**src/rtl/cpu_types_pkg.sv**
```systemverilog
// Shared CPU datapath types: machine word and ALU operation encoding.
// Pure type definitions, no logic.
// Used by the ALU file interface and every ALU initiator.
package cpu_types_pkg;

  typedef logic [31:0] word_t;

  typedef enum logic [3:0] {
    ALU_SLL  = 4'd0,
    ALU_SRL  = 4'd1,
    ALU_SRA  = 4'd2,
    ALU_ADD  = 4'd3,
    ALU_SUB  = 4'd4,
    ALU_AND  = 4'd5,
    ALU_OR   = 4'd6,
    ALU_XOR  = 4'd7,
    ALU_NOR  = 4'd8,
    ALU_SLT  = 4'd9,
    ALU_SLTU = 4'd10
  } aluop_t;

endpackage

```
**src/rtl/alu_mult_seq_if.sv**
```systemverilog
// alu_file_if: request/result bundle between an ALU initiator and the shared ALU.
// Purely combinational: result follows operands within the same cycle.
// No flow control; the initiator owns the ALU while it drives it.
interface alu_file_if;

  cpu_types_pkg::word_t  port_a;
  cpu_types_pkg::word_t  port_b;
  cpu_types_pkg::aluop_t ALUOP;
  cpu_types_pkg::word_t  output_port;
  logic                  zero;
  logic                  negative;
  logic                  overflow;

  // Initiator side (drives operands and opcode, reads the result).
  modport tb (
    output port_a, port_b, ALUOP,
    input  output_port, zero, negative, overflow
  );

  // ALU side.
  modport alu (
    input  port_a, port_b, ALUOP,
    output output_port, zero, negative, overflow
  );

endinterface

```
**src/rtl/alu_mult_seq.sv**
```systemverilog
// alu_mult_seq: shift-and-add 32x32 multiplier (low 32 bits) using the shared ALU as adder.
// Latency: done in cycle 33 after accepted start; with MULT_EARLY_EXIT_EN, cycle max(1,bitlen(opb))+1.
// No backpressure: start is sampled only in IDLE and ignored otherwise (no queueing).
module alu_mult_seq
  import cpu_types_pkg::*;
(
  input  logic  CLK,
  input  logic  RST,
  input  logic  start,
  input  word_t opa,
  input  word_t opb,
  output logic  busy,
  output logic  done,
  output word_t product,
  alu_file_if.tb aluif
);

  typedef enum logic [1:0] {
    ST_IDLE = 2'd0,
    ST_RUN  = 2'd1,
    ST_DONE = 2'd2
  } state_t;

  state_t     state_q;
  word_t      mcand_q, mcand_d;
  word_t      mplier_q, mplier_d;
  word_t      acc_q, acc_d;
  logic [4:0] cnt_q, cnt_d;
  logic       busy_q;
  logic       done_q;
  word_t      product_q;
  logic       last_iter;

  // ALU is only loaded with real operands while iterating; otherwise it adds 0+0.
  assign aluif.ALUOP  = ALU_ADD;
  assign aluif.port_a = (state_q == ST_RUN) ? acc_q : '0;
  assign aluif.port_b = ((state_q == ST_RUN) && mplier_q[0]) ? mcand_q : '0;

  // Per-iteration next values; ALU overflow and bits shifted out of mcand are dropped.
  always_comb begin
    acc_d    = aluif.output_port;
    mcand_d  = mcand_q << 1;
    mplier_d = mplier_q >> 1;
    cnt_d    = cnt_q + 5'd1;
`ifdef MULT_EARLY_EXIT_EN
    // Stop once no set multiplier bits remain; the accumulator is already final.
    last_iter = (cnt_q == 5'd31) || (mplier_d == '0);
`else
    last_iter = (cnt_q == 5'd31);
`endif
  end

  // Control FSM with registered busy/done/product.
  always_ff @(posedge CLK or posedge RST) begin
    if (RST) begin
      state_q   <= ST_IDLE;
      mcand_q   <= '0;
      mplier_q  <= '0;
      acc_q     <= '0;
      cnt_q     <= '0;
      busy_q    <= 1'b0;
      done_q    <= 1'b0;
      product_q <= '0;
    end else begin
      case (state_q)
        ST_IDLE: begin
          done_q <= 1'b0;
          if (start) begin
            mcand_q  <= opa;
            mplier_q <= opb;
            acc_q    <= '0;
            cnt_q    <= '0;
            busy_q   <= 1'b1;
            state_q  <= ST_RUN;
          end
        end
        ST_RUN: begin
          acc_q    <= acc_d;
          mcand_q  <= mcand_d;
          mplier_q <= mplier_d;
          cnt_q    <= cnt_d;
          if (last_iter) begin
            // The final sum is on the ALU output this cycle; capture it directly.
            product_q <= acc_d;
            busy_q    <= 1'b0;
            done_q    <= 1'b1;
            state_q   <= ST_DONE;
          end
        end
        ST_DONE: begin
          done_q  <= 1'b0;
          state_q <= ST_IDLE;
        end
        default: begin
          busy_q  <= 1'b0;
          done_q  <= 1'b0;
          state_q <= ST_IDLE;
        end
      endcase
    end
  end

  assign busy    = busy_q;
  assign done    = done_q;
  assign product = product_q;

endmodule
```
**src/flat_wrapper.sv**
```systemverilog
// flat-port wrapper written by rule: the top's interface ports become plain ports
module alu_mult_seq_flat import cpu_types_pkg::*;
  (CLK, RST, start, opa, opb, busy, done, product, aluif_port_a, aluif_port_b, aluif_ALUOP, aluif_output_port, aluif_zero, aluif_negative, aluif_overflow);
  alu_file_if aluif_i ();
  input  logic CLK;
  input  logic RST;
  input  logic start;
  input  word_t opa;
  input  word_t opb;
  output logic busy;
  output logic done;
  output word_t product;
  output wire logic [$bits(aluif_i.port_a)-1:0] aluif_port_a;
  output wire logic [$bits(aluif_i.port_b)-1:0] aluif_port_b;
  output wire logic [$bits(aluif_i.ALUOP)-1:0] aluif_ALUOP;
  input wire logic [$bits(aluif_i.output_port)-1:0] aluif_output_port;
  input wire logic [$bits(aluif_i.zero)-1:0] aluif_zero;
  input wire logic [$bits(aluif_i.negative)-1:0] aluif_negative;
  input wire logic [$bits(aluif_i.overflow)-1:0] aluif_overflow;
  assign aluif_port_a = aluif_i.port_a;
  assign aluif_port_b = aluif_i.port_b;
  assign aluif_ALUOP = aluif_i.ALUOP;
  assign aluif_i.output_port = aluif_output_port;
  assign aluif_i.zero = aluif_zero;
  assign aluif_i.negative = aluif_negative;
  assign aluif_i.overflow = aluif_overflow;
  alu_mult_seq u_core (.CLK(CLK), .RST(RST), .start(start), .opa(opa), .opb(opb), .busy(busy), .done(done), .product(product), .aluif(aluif_i));
endmodule
```
**config.mk**
```make
export PLATFORM = ihp-sg13g2
export DESIGN_NAME = alu_mult_seq_flat
export DESIGN_NICKNAME = d
export VERILOG_FILES = /design/src/rtl/cpu_types_pkg.sv /design/src/rtl/alu_mult_seq_if.sv /design/src/rtl/alu_mult_seq.sv /design/src/flat_wrapper.sv
export SDC_FILE = /design/constraint.sdc
export NUM_CORES = 1
export LEC_CHECK = 0
export BUFFER_PORTS_ARGS = -buffer_cell sg13g2_buf_2
export CELL_PAD_IN_SITES_DETAIL_PLACEMENT = 1
export CELL_PAD_IN_SITES_GLOBAL_PLACEMENT = 2
export CORE_ASPECT_RATIO = 1.25
export CORE_MARGIN = 17
export CORE_UTILIZATION = 39
export CTS_CLUSTER_SIZE = 7
export DETAILED_ROUTE_END_ITERATION = 10
export MAX_ROUTING_LAYER = Metal4
export PLACE_DENSITY_LB_ADDON = 0.1
export SLEW_MARGIN = 20
export SYNTH_ARGS = -nofsm -noshare
export SYNTH_HDL_FRONTEND = slang
export SYNTH_SLANG_ARGS = --single-unit
```
**constraint.sdc**
```tcl
create_clock -name CLK -period 7.21 [get_ports CLK]
set_clock_uncertainty 0.1 [all_clocks]
set_input_delay 1.442 -clock CLK [delete_from_list [all_inputs] [get_ports CLK]]
set_output_delay 1.442 -clock CLK [all_outputs]
set_load 0.005 [all_outputs]
```
**ihp-sg13g2_excerpts/config.mk**
```make
# Some lines of ihp-sg13g2/config.mk
# A value set with ?= is a default, which the design's own settings replace.
export DONT_USE_CELLS += \
sg13g2_lgcp_1 \
sg13g2_sighold \
sg13g2_slgcp_1 \
sg13g2_dfrbp_2
export MIN_ROUTING_LAYER    ?= Metal2
export MAX_ROUTING_LAYER    ?= Metal5
```
**ihp-sg13g2_excerpts/tech.lef**
```lef
# Some lines of ihp-sg13g2/lef/sg13g2_tech.lef
LAYER Metal2
  TYPE ROUTING ;
  DIRECTION VERTICAL ;
  PITCH 0.48 ;
  WIDTH 0.20 ;
END Metal2
LAYER Metal3
  TYPE ROUTING ;
  DIRECTION HORIZONTAL ;
  PITCH 0.42 ;
  WIDTH 0.20 ;
END Metal3
LAYER Metal4
  TYPE ROUTING ;
  DIRECTION VERTICAL ;
  PITCH 0.48 ;
  WIDTH 0.20 ;
END Metal4
LAYER Metal5
  TYPE ROUTING ;
  DIRECTION HORIZONTAL ;
  PITCH 0.42 ;
  WIDTH 0.20 ;
END Metal5
# Some lines of ihp-sg13g2/lef/sg13g2_stdcell.lef
SITE CoreSite
  CLASS CORE ;
  SIZE 0.48 BY 3.78 ;
END CoreSite
```
**ihp-sg13g2_excerpts/setRC.tcl**
```tcl
# Some lines of ihp-sg13g2/setRC.tcl
# Resistance in kohm and capacitance in pF, per um of wire. Final timing uses extracted values instead.
set_layer_rc -layer Metal2 -resistance 2.53519E-03 -capacitance 1.69121E-04
set_layer_rc -layer Metal3 -resistance 1.54329E-03 -capacitance 1.82832E-04
set_layer_rc -layer Metal4 -resistance 6.31424E-04 -capacitance 1.66454E-04
set_layer_rc -layer Metal5 -resistance 6.84051E-04 -capacitance 8.57431E-05
set_wire_rc -signal -resistance 2.07259E-03 -capacitance 1.73072E-04
set_wire_rc -clock -resistance 2.48603E-03 -capacitance 1.44812E-04
```
**ihp-sg13g2_excerpts/cells.lib**
```liberty
/* Excerpt of the cell library that the flow read, with its values unchanged. It holds, for a
   selection of cell families, the type with the most total area after synthesis of run 1. It also
   covers part of the worst setup path after synthesis of run 1. Delay tables are given for some
   arcs of that path, cut to the rows and columns near its slews and loads. Other cells, attributes
   and tables are omitted. */
/* ihp-sg13g2/lib/sg13g2_stdcell_typ_1p20V_25C.lib */
library (sg13g2_stdcell_typ_1p20V_25C) {
  delay_model : table_lookup;
  capacitive_load_unit (1,pf);
  leakage_power_unit : "1pW";
  time_unit : "1ns";
  voltage_unit : "1V";
  nom_temperature : 25;
  nom_voltage : 1.2;
  operating_conditions (sg13g2_stdcell_typ_1p20V_25C) {
    process : 1;
    temperature : 25;
    voltage : 1.2;
  }
  lu_table_template (TIMING_DELAY_7x7ds1) {
    variable_1 : input_net_transition;
    variable_2 : total_output_net_capacitance;
  }
  cell (sg13g2_and2_1) {
    area : 9.072;
    cell_leakage_power : 137.61;
    pin (X) {
      direction : "output";
      function : "(A*B)";
      max_capacitance : 0.3;
      timing () {
        related_pin : "B";
        timing_sense : positive_unate;
        timing_type : combinational;
        cell_rise (TIMING_DELAY_7x7ds1) {
          index_1 ("0.0186, 0.0966");
          index_2 ("0.001, 0.0234");
          values ( \
            "0.0708644, 0.139707", \
            "0.101782, 0.171414" \
          );
        }
      }
    }
    pin (A) {
      direction : "input";
      capacitance : 0.00254256;
    }
    pin (B) {
      direction : "input";
      capacitance : 0.00253612;
    }
  }
  cell (sg13g2_buf_4) {
    area : 14.5152;
    pin (X) {
      direction : "output";
      function : "A";
      max_capacitance : 1.2;
      timing () {
        related_pin : "A";
        timing_sense : positive_unate;
        timing_type : combinational;
        cell_rise (TIMING_DELAY_7x7ds1) {
          index_1 ("0.0186, 0.0966, 0.174");
          index_2 ("0.001, 0.0936");
          values ( \
            "0.0708627, 0.146472", \
            "0.112562, 0.189354", \
            "0.142069, 0.221334" \
          );
        }
      }
    }
    pin (A) {
      direction : "input";
      capacitance : 0.00370215;
    }
  }
  cell (sg13g2_dfrbpq_1) {
    area : 48.9888;
    cell_leakage_power : 510.516;
    pin (Q) {
      direction : "output";
      function : "IQ";
      max_capacitance : 0.3;
      timing () {
        related_pin : "CLK";
        timing_sense : non_unate;
        timing_type : rising_edge;
        cell_rise (TIMING_DELAY_7x7ds1) {
          index_1 ("0.0186, 0.0966, 0.174");
          index_2 ("0.001, 0.0234");
          values ( \
            "0.156312, 0.221556", \
            "0.193883, 0.259702", \
            "0.219552, 0.28525" \
          );
        }
      }
    }
    pin (CLK) {
      direction : "input";
      capacitance : 0.00276968;
    }
    pin (D) {
      direction : "input";
      capacitance : 0.00141962;
    }
    pin (RESET_B) {
      direction : "input";
      capacitance : 0.00508666;
    }
    ff (IQ,IQN) {
      clear : "RESET_B'";
      clocked_on : "CLK";
      next_state : "D";
    }
  }
  cell (sg13g2_mux2_1) {
    area : 18.144;
    cell_leakage_power : 246.339;
    pin (X) {
      direction : "output";
      function : "(!S*A0)+(S*A1)";
      max_capacitance : 0.3;
    }
    pin (A0) {
      direction : "input";
      capacitance : 0.00278055;
    }
    pin (A1) {
      direction : "input";
      capacitance : 0.00288461;
    }
    pin (S) {
      direction : "input";
      capacitance : 0.00505031;
    }
  }
  cell (sg13g2_nor2b_2) {
    area : 12.7008;
    pin (Y) {
      direction : "output";
      function : "!(A+!B_N)";
      max_capacitance : 0.6;
      timing () {
        related_pin : "B_N";
        timing_sense : positive_unate;
        timing_type : combinational;
        cell_rise (TIMING_DELAY_7x7ds1) {
          index_1 ("0.0186, 0.0966, 0.174");
          index_2 ("0.001, 0.0468, 0.078");
          values ( \
            "0.0785573, 0.213982, 0.30378", \
            "0.116584, 0.252127, 0.34221", \
            "0.14183, 0.278166, 0.368214" \
          );
        }
      }
    }
    pin (A) {
      direction : "input";
      capacitance : 0.00567165;
    }
    pin (B_N) {
      direction : "input";
      capacitance : 0.00268047;
    }
  }
}
```
# Cells and area after synthesis of run 1, for the excerpt's cell types
# synth_cell_usage
lib_cell	count	total_area_um2
dfrbpq_1	137	6711.5
mux2_1	92	1669.2
and2_1	98	889.1
buf_4	4	58.1
nor2b_2	1	12.7
other types (23)	223	2528.1
all cells	555	11868.6

# Slew, load and delay along the worst setup path after synthesis of run 1
# OpenSTA, ideal clock, no wires.
# synth_path_start
path_type	register -> output
launch_clk_at_ns	0.0000
# synth_arcs
lib_cell	pins	edges	in_slew_ns	fanout	output_load_pF	arc_delay_ns
dfrbpq_1	CLK->Q	rise->rise	0.0000	3	0.0176	0.1956
buf_8	A->X	rise->rise	0.0809	10	0.0281	0.0968
nor2b_2	B_N->Y	rise->rise	0.0302	1	0.0039	0.0927
buf_4	A->X	rise->rise	0.0408	6	0.0244	0.1019
and2_1	B->X	rise->rise	0.0421	1	0.0087	0.1040
buf_8	A->X	rise->rise	0.0489	5	0.0313	0.0825
buf_8	A->X	rise->rise	0.0303	10	0.0259	0.0713
and2_1	B->X	rise->rise	0.0269	1	0.0050	0.0865
# synth_capture
t_arrival_ns	0.8313
required_time_ns	5.6680
setup_slack_ns	4.8367

==> results.py, run 1 <==
metrics = {
    "yosys": {
        "postSynthCellCount": 555,
        "synth-simple-area-share_pct": 9.59,
        "synth_xor_area_share_pct": 0,
        "synth_compound_area_share_pct": 12.0,
        "muxShareOfSynthArea_pct": 14.7,
        "ys_seq_area_share_pct": 56.5,
        "yosysWarnings": 1,
        "synth_cell_types": 28,
        "synth_comb_area_leader": "multiplexers",
        "synth-seq-cells": 137,
        "avgSynthCellArea_um2": 21.4,
        "syn_area_um2": 11900,
    },
    "grt": {
        "track_usage_pct": 11.2,
        "antenna_found_initial": 0,
        "grt_pass1_wl_mm": 40.4,
        "grt_max_degree": 17,
        "grt_overflow": 0,
        "first_global_vias": 5712,
    },
    "timing": {
        "post-route-period-util_pct": 46.0,
        "rsz0062_at_grt": "false",
        "fin_tns_setup_ns": 0,
        "drv_fanout": 1,
        "min_period_ns": 3.32,
        "slew_viol_final": 0,
        "slew-limit-headroom_pct": 87.5,
        "hold_violations": 0,
        "worst_slew_pin_slew_ns": 0.314,
        "holdWs_ns": 0.205,
        "fmax_mhz": 302,
        "setup_violations": 0,
    },
    "finish": {
        "fin_nets": 936,
        "syn_to_final_growth_pct": 26.5,
        "fill_cells": 1917,
        "seq_area_um2": 6710,
        "multi_input_area_um2": 4310,
        "diodes": 0,
        "post-route-util_pct": 50.1,
        "drive_gt1_share_pct": 30.1,
    },
    "hold_path": {
        "hp-class": "flop to flop",
    },
    "floorplan": {
        "tap_cells": 0,
        "fp-row-count": 51,
        "dieHeight_um": 229,
        "ios": 204,
        "die_area_um2": 43500,
        "core-area_um2": 30000,
        "die_w_um": 190,
        "initial_core_util_pct": 39.6,
    },
    "cts": {
        "cts_buffers": 49,
        "cts-root-buf": "buf_8",
        "clockBufferDepth": 3,
        "clk_latency_ns": 0.36,
        "cts_setup_buffers": 0,
        "clk_pin_slew_worst_paths_ns": 0.03,
        "numClockSinks": 137,
        "tritoncts": "done",
        "cts-htree-levels": 5,
        "cts_resized": 0,
        "cts_hold_buf": 0,
    },
    "critical_path": {
        "critPathCaptureType": "output pin",
        "crit_required_ns": 5.67,
        "cp_max_fo": 8,
        "worstPathArrival_ns": 1.77,
        "crit_type": "flop to output pin",
        "cp-start-kind": "flop",
    },
    "outcome": {
        "violations": "max-fanout violations",
        "outcome": "finished, violations left",
    },
    "placed_design": {
        "gp_congestion": 0.711,
        "hpwl_mm": 20.5,
        "port_buffers": 196,
    },
    "detailed_routing": {
        "wl_per_cell_um": 31.0,
        "drt-initial-drc-count": 178,
        "via_per_inst": 5.82,
        "antenna_left": 0,
        "drc": 0,
        "vias": 4891,
        "firstDrtPassIters": 4,
        "routed_wl_mm": 26.1,
    },
    "pwr": {
        "power.density_nw_per_um2": 206,
        "p_leak_nw": 982,
        "max-vdd-ir-drop_v": 0.00182,
    },
    "run": {
        "drv_cap": 0,
    },
}
==> kinds of logic after synthesis <==
logic type             after synthesis
flip-flops                         137
AO/OA/AOI/OAI                      138
multiplexers                        96
other                                2
buffers and inverters               58
AND/OR/NAND/NOR                    124
==> synthesized netlist by cell type <==
| master | number | share of area (%) |
|---|---|---|
| nand4_1 | 1 | 0.092 |
| buf_16 | 3 | 1.1 |
| and2_1 | 98 | 7.5 |
| nor2_1 | 2 | 0.12 |
| tiehi | 1 | 0.061 |
| or2_1 | 2 | 0.15 |
| nand2b_1 | 2 | 0.15 |
| o21ai_1 | 72 | 5.5 |
| or3_2 | 1 | 0.12 |
| nor2b_2 | 1 | 0.11 |
| a21oi_1 | 2 | 0.15 |
| buf_2 | 17 | 1.3 |
| a22oi_1 | 32 | 2.9 |
| buf_4 | 4 | 0.49 |
| mux2_2 | 4 | 0.67 |
| dfrbpq_1 | 137 | 57 |
| nor2b_1 | 3 | 0.23 |
| buf_8 | 15 | 3.0 |
| nand2_1 | 4 | 0.24 |
| mux2_1 | 92 | 14 |
| nand3_1 | 7 | 0.54 |
| inv_1 | 5 | 0.23 |
| nor2_2 | 1 | 0.092 |
| tielo | 1 | 0.061 |
| a21o_1 | 32 | 3.4 |
| nor3_2 | 1 | 0.14 |
| or3_1 | 1 | 0.11 |
| buf_1 | 14 | 0.86 |
==> flip-flops by register name, summed over array words and instances, names as in the netlist <==
signal	cells
u_core.mplier_q	32
u_core.product	32
u_core.acc_q	32
u_core.done	1
u_core.busy	1
u_core.state_q	2
u_core.mcand_q	32
u_core.cnt_q	5
==> cells in the final DEF, fill, tap and decap left out, drive strengths merged, types with 3 or more instances in the layout <==
| master | n |
|---|---|
| inv | 14 |
| nor2b | 4 |
| buf | 328 |
| a21o | 32 |
| nand2 | 4 |
| nand3 | 7 |
| and2 | 98 |
| dfrbpq | 137 |
| nor2 | 3 |
| o21ai | 72 |
| mux2 | 96 |
| a22oi | 32 |
==> per-stage QoR <==
stage	setup WS [ns]	instance area, um2	instances	total power [W]
floorplan	3.12	11900	557	0.00196
global placement	4.05	13500	783	0.00215
detailed placement	4.03	13500	783	0.00218
CTS	3.82	15000	841	0.00313
global route	3.68	15000	841	0.00325
finish	3.89	15000	841	0.00310
==> report_power, final <==
part           total, W  internal (W)  switching, W
Sequential      0.00150       0.00140      0.000103
Combinational  0.000656      0.000379      0.000277
Clock          0.000938      0.000660      0.000277
==> worst paths after layout <==
check                                      to              start  slack, ns  cells after the start
max in group asynchronous   u_core.product[0]                RST       4.44                      7
min reg2reg                  u_core.acc_q[31]   u_core.acc_q[31]       0.20                      1
min                          u_core.acc_q[31]   u_core.acc_q[31]       0.20                      1
max reg2reg                u_core.product[26]  u_core.state_q[0]       5.28                      6
min in group asynchronous  u_core.mcand_q[25]                RST       1.37                      2
max                          aluif_port_a[25]  u_core.state_q[0]       3.89                      8
==> per-layer routing <==
metal / track usage [%] / routed length (um) / up-vias
Metal5: - / 0 / -
Metal4: 0 / 94 / 0
Metal3: 12.7 / 11700 / 15
Metal2: 20.5 / 14300 / 2265
Metal1: - / - / 2611
==> worst max-delay path: stages (launching register included) <==
cell      delay (ns)
dfrbpq_1        0.22
nor2b_2         0.23
buf_1           0.17
buf_1           0.15
buf_1           0.17
buf_1           0.15
buf_1           0.14
and2_1          0.12
buf_2           0.08
==> layout make-up <==
class,count,share of cell area (%)
clock buffers,49,10.0
clock inverters,9,0.326
inverters,5,0.181
multi-input cells,358,28.7
flip-flops and latches,137,44.7
tie cells,4,0.193
repair buffers,279,15.9
(Power assumes the default switching activity.)
==> run 2: changes to the inputs <==
--- a/config.mk
+++ b/config.mk
@@ -10,7 +10,7 @@
 export CELL_PAD_IN_SITES_GLOBAL_PLACEMENT = 2
 export CORE_ASPECT_RATIO = 1.25
 export CORE_MARGIN = 17
-export CORE_UTILIZATION = 39
+export CORE_UTILIZATION = 33
 export CTS_CLUSTER_SIZE = 7
 export DETAILED_ROUTE_END_ITERATION = 10
 export MAX_ROUTING_LAYER = Metal4
==> constraint.sdc (replaced) <==
create_clock -name CLK -period 2.8 [get_ports CLK]
set_clock_uncertainty 0.1 [all_clocks]
set_input_delay 0.56 -clock CLK [delete_from_list [all_inputs] [get_ports CLK]]
set_output_delay 0.56 -clock CLK [all_outputs]
set_load 0.005 [all_outputs]
==> results.py, run 2 (synthesis gave the netlist of run 1 again) <==
metrics = {
    "timing": {
        "slew-limit-headroom_pct": 82.5,
        "hold_violations": 0,
        "fin_tns_setup_ns": 0,
        "slew_viol_final": 0,
        "drv_fanout": 1,
        "holdWs_ns": 0.201,
        "worst_slew_pin_slew_ns": 0.439,
        "setup_violations": 0,
        "min_period_ns": 2.27,
        "fmax_mhz": 441,
        "post-route-period-util_pct": 81.0,
        "rsz0062_at_grt": "false",
    },
    "pwr": {
        "max-vdd-ir-drop_v": 0.00793,
        "power_frac_seq_pct": 48.5,
        "netSwitchingPower_w": 0.00170,
        "p_leak_nw": 1300,
        "internal_power_w": 0.00629,
        "p_total_w": 0.00798,
        "p_comb_share_pct": 21.2,
        "power.share.clock_pct": 30.3,
        "swShare_pct": 21.2,
        "power.density_nw_per_um2": 532,
    },
    "floorplan": {
        "die_w_um": 204,
        "ios": 204,
        "fp-row-count": 55,
        "tap_cells": 0,
        "dieHeight_um": 246,
        "core-area_um2": 35100,
        "initial_core_util_pct": 33.8,
        "die_area_um2": 50100,
    },
    "finish": {
        "fill_cells": 2339,
        "final_cell_mix": "198 x buf_2, 137 x dfrbpq_1, 98 x and2_1, 92 x mux2_1, 79 x buf_1",
        "final_cells": 839,
        "syn_to_final_growth_pct": 26.4,
        "final_cell_area_um2": 15000,
        "drive_gt1_share_pct": 30.5,
        "fin_nets": 934,
        "diodes": 0,
        "multi_input_area_um2": 4310,
        "final_common_cell": "buf_2",
        "seq_area_um2": 6710,
    },
    "detailed_routing": {
        "via_per_inst": 5.86,
        "firstDrtPassIters": 4,
        "antenna_left": 0,
        "metal2_length_mm": 14.4,
        "wl_per_cell_um": 32.2,
        "drc": 0,
        "drt-initial-drc-count": 175,
        "wl_metal4_um": 57,
        "top_layer": "Metal4",
        "wl_metal3_mm": 12.6,
        "vias": 4914,
        "routed_wl_mm": 27.0,
    },
    "outcome": {
        "violations": "max-fanout violations",
        "outcome": "finished, violations left",
    },
    "cts": {
        "cts_setup_buffers": 0,
        "cts_resized": 0,
        "cts_buffers": 49,
        "cts_hold_buf": 0,
        "cts-root-buf": "buf_8",
        "clockBufferDepth": 3,
        "tritoncts": "done",
        "numClockSinks": 137,
        "clk_pin_slew_worst_paths_ns": 0.03,
        "cts-htree-levels": 5,
        "clk_latency_ns": 0.37,
    },
    "critical_path": {
        "critPathCaptureType": "output pin",
        "cp-start-kind": "flop",
        "crit_required_ns": 2.14,
        "worstPathArrival_ns": 1.61,
        "cp_max_fo": 8,
        "crit_type": "flop to output pin",
    },
    "placed_design": {
        "place_area_um2": 13500,
        "hpwl_mm": 21.3,
        "placed_cells": 781,
        "gp_congestion": 0.696,
        "port_buffers": 196,
    },
    "grt": {
        "antenna_found_initial": 0,
        "grt_pass1_wl_mm": 41.5,
        "first_global_vias": 5800,
        "grt_max_degree": 17,
        "grt_overflow": 0,
        "track_usage_pct": 10.0,
    },
    "hold_path": {
        "hp-class": "flop to flop",
    },
    "run": {
        "drv_cap": 0,
    },
}
## run 2: per-layer routing
layer | global-route usage, % | vias up
Metal1 | - | 2610
Metal2 | 17.5 | 2292
Metal3 | 12.0 | 12
Metal4 | 0 | 0
Metal5 | - | -
## run 2: worst max-delay path, stage by stage (launching register included)
cell and delay, ns:
dfrbpq_1 0.22, nor2b_2 0.24, and2_1 0.20, buf_1 0.20
buf_1 0.18, and2_1 0.12, buf_2 0.08
## run 2: power by group through the flow
stage | clock network, W | registers (W) | logic [W]
2_1_floorplan | 0 | 0.00381 | 0.00122
3_3_place_gp | 0 | 0.00388 | 0.00169
3_5_place_dp | 0 | 0.00389 | 0.00173
4_1_cts | 0.00245 | 0.00388 | 0.00174
5_1_grt | 0.00255 | 0.00394 | 0.00189
6_report | 0.00242 | 0.00387 | 0.00169
## run 2: final timing paths
check	startpoint	to	slack, ns	cells after the start
min in group asynchronous	RST	u_core.mplier_q[25]	0.40	2
min reg2reg	u_core.mplier_q[31]	u_core.mplier_q[31]	0.20	2
max in group asynchronous	RST	u_core.mcand_q[2]	1.40	5
max	u_core.state_q[0]	aluif_port_b[3]	0.53	6
max reg2reg	u_core.state_q[1]	u_core.product[26]	1.12	4
min	u_core.mplier_q[31]	u_core.mplier_q[31]	0.20	2
## run 2: cell type report
cell class                      count  area share, %
Inverter                            5          0.193
Timing Repair Buffer              277           15.8
Tie cell                            4          0.193
Multi-Input combinational cell    358           28.7
Clock inverter                      9          0.326
Sequential cell                   137           44.7
Clock buffer                       49           10.0
## run 2: metrics by stage
step                      util [%]  worst slack (ns)
after floorplan                  -             0.736
after global placement        38.3             0.878
after detailed placement      38.3             0.857
after CTS                     42.7             0.448
after global routing          42.7             0.317
final                         42.7             0.533
==> run 3: changes to the inputs <==
==> constraint.sdc (replaced) <==
create_clock -name CLK -period 1.9 [get_ports CLK]
set_clock_uncertainty 0.1 [all_clocks]
set_input_delay 0.38 -clock CLK [delete_from_list [all_inputs] [get_ports CLK]]
set_output_delay 0.38 -clock CLK [all_outputs]
set_load 0.005 [all_outputs]
==> results.py, run 3 (synthesis gave the netlist of run 1 again) <==
metrics = {
    "cts": {
        "cts_buffers": 49,
        "cts-htree-levels": 5,
        "cts-root-buf": "buf_8",
        "cts_hold_buf": 0,
        "tritoncts": "done",
        "clockBufferDepth": 3,
        "clk_pin_slew_worst_paths_ns": 0.03,
        "numClockSinks": 137,
        "clk_latency_ns": 0.36,
    },
    "placed_design": {
        "gp_congestion": 0.702,
        "post-place-ws_ns": 0.244,
        "hpwl_mm": 21.4,
        "place_area_um2": 13600,
        "port_buffers": 196,
    },
    "detailed_routing": {
        "drt-initial-drc-count": 163,
        "routed_wl_mm": 27.1,
        "vias": 5007,
        "via_per_inst": 5.86,
        "firstDrtPassIters": 4,
        "drc": 0,
        "antenna_left": 0,
        "wl_per_cell_um": 31.7,
    },
    "pwr": {
        "max-vdd-ir-drop_v": 0.0106,
        "swShare_pct": 21.2,
        "power_frac_seq_pct": 48.1,
        "p_leak_nw": 1290,
        "internal_power_w": 0.00935,
        "power.density_nw_per_um2": 778,
        "p_comb_share_pct": 22.0,
        "netSwitchingPower_w": 0.00251,
        "power.share.clock_pct": 29.9,
    },
    "grt": {
        "grt_overflow": 0,
        "first_global_vias": 5927,
        "track_usage_pct": 10.1,
        "grt_pass1_wl_mm": 41.9,
        "grt_max_degree": 17,
        "antenna_found_initial": 0,
    },
    "timing": {
        "rsz0062_at_grt": "false",
        "worst_slew_pin_slew_ns": 0.388,
        "slew_viol_final": 0,
        "min_period_ns": 1.77,
        "slew-limit-headroom_pct": 84.5,
        "fmax_mhz": 564,
        "drv_fanout": 1,
        "hold_violations": 0,
        "setup_violations": 0,
        "fin_tns_setup_ns": 0,
        "setup_ws_ns": 0.126,
        "post-route-period-util_pct": 93.4,
    },
    "critical_path": {
        "worstReg2RegEnd": "u_core.acc_q[25]",
        "cp_common_cell": "buf_2",
        "cp_max_fo": 8,
        "crit_required_ns": 1.42,
        "cp-start-kind": "flop",
        "critPathMaxStageDelay_ns": 0.20,
        "crit_type": "flop to output pin",
        "r2r_slack_ns": 0.32,
        "worstReg2RegStart": "u_core.state_q[0]",
        "critPathCaptureType": "output pin",
        "rr_worst_depth": 6,
        "worstPathArrival_ns": 1.29,
        "worstPathCellList": "nor2b_2, buf_8, buf_2, buf_2, and2_1, buf_2",
        "slowest_stage": "dfrbpq_2",
    },
    "hold_path": {
        "hold-path-endpoint": "u_core.mcand_q[0]",
        "hold_depth": 3,
        "hp-class": "input port to flop",
        "worstHoldStart": "opa[0]",
    },
    "finish": {
        "final_cell_mix": "207 x buf_2, 136 x dfrbpq_1, 97 x and2_1, 92 x mux2_1, 78 x buf_1",
        "diodes": 0,
        "final_common_cell": "buf_2",
        "final_cell_area_um2": 15200,
        "fin_nets": 950,
        "drive_gt1_share_pct": 32.2,
        "syn_to_final_growth_pct": 28.4,
        "fill_cells": 2324,
    },
    "outcome": {
        "outcome": "finished, violations left",
        "violations": "max-fanout violations",
    },
    "floorplan": {
        "dieHeight_um": 246,
        "core-area_um2": 35100,
        "tap_cells": 0,
        "die_area_um2": 50100,
        "die_w_um": 204,
        "ios": 204,
        "fp-row-count": 55,
        "initial_core_util_pct": 33.8,
    },
    "run": {
        "drv_cap": 0,
    },
}
[run 3: area by class of cell]
class / count / area, um2 / share of cell area (%)
Sequential cell: 137 / 6710 / 44.0
Multi-Input combinational cell: 358 / 4310 / 28.3
Timing Repair Buffer: 293 / 2610 / 17.1
Clock buffer: 49 / 1500 / 9.87
Clock inverter: 9 / 49.0 / 0.321
Inverter: 5 / 29.0 / 0.190
Tie cell: 4 / 29.0 / 0.190
[run 3: how the worst max path moves through the flow]
stage                                  from          endpoint  slack (ns)
after detailed placement              start  u_core.acc_q[26]        0.24
after global placement    u_core.state_q[0]   aluif_port_b[0]        0.29
after CTS                 u_core.state_q[0]  aluif_port_a[19]       0.001
after global routing      u_core.state_q[0]  aluif_port_a[22]       0.003
after floorplan                         RST   u_core.acc_q[0]        0.02
final                     u_core.state_q[0]  aluif_port_a[10]        0.13
[run 3: critical path: cells and delay by family, from the launching register on]
kind / cells / cell delay [ns]
flops: 1 / 0.20
simple gates: 2 / 0.29
buf+inv: 4 / 0.44
[run 3: layer usage]
metal | GRT usage (%) | up-vias | wire [um]
Metal1 | - | 2640 | -
Metal2 | 17.4 | 2355 | 14400
Metal3 | 12.0 | 12 | 12500
Metal4 | 0.316 | 0 | 240
Metal5 | - | - | 0
[run 3: power by group through the flow]
stage | registers (W) | clock network, W | logic [W]
finish | 0.00571 | 0.00355 | 0.00261
global route | 0.00580 | 0.00374 | 0.00291
CTS | 0.00572 | 0.00360 | 0.00266
detailed placement | 0.00574 | 0 | 0.00261
global placement | 0.00572 | 0 | 0.00255
floorplan | 0.00562 | 0 | 0.00179
[run 3: timing repair]
action,4_1_cts,5_1_grt
setup buffers,3,1
pin swaps,1,1
setup endpoints to repair,42,38
gates resized for setup,7,7
[run 3: through the flow]
| step | util [%] | hold WS [ns] | power (W) | std cells |
|---|---|---|---|---|
| 6_report | 43.4 | 0.101 | 0.0119 | 855 |
| 5_1_grt | 43.4 | 0.0809 | 0.0125 | 855 |
| 4_1_cts | 43.3 | 0.0787 | 0.0120 | 854 |
| 3_5_place_dp | 38.8 | 0.201 | 0.00835 | 793 |
| 3_3_place_gp | 38.8 | 0.194 | 0.00827 | 793 |
| 2_1_floorplan | - | 0.173 | 0.00741 | 557 |
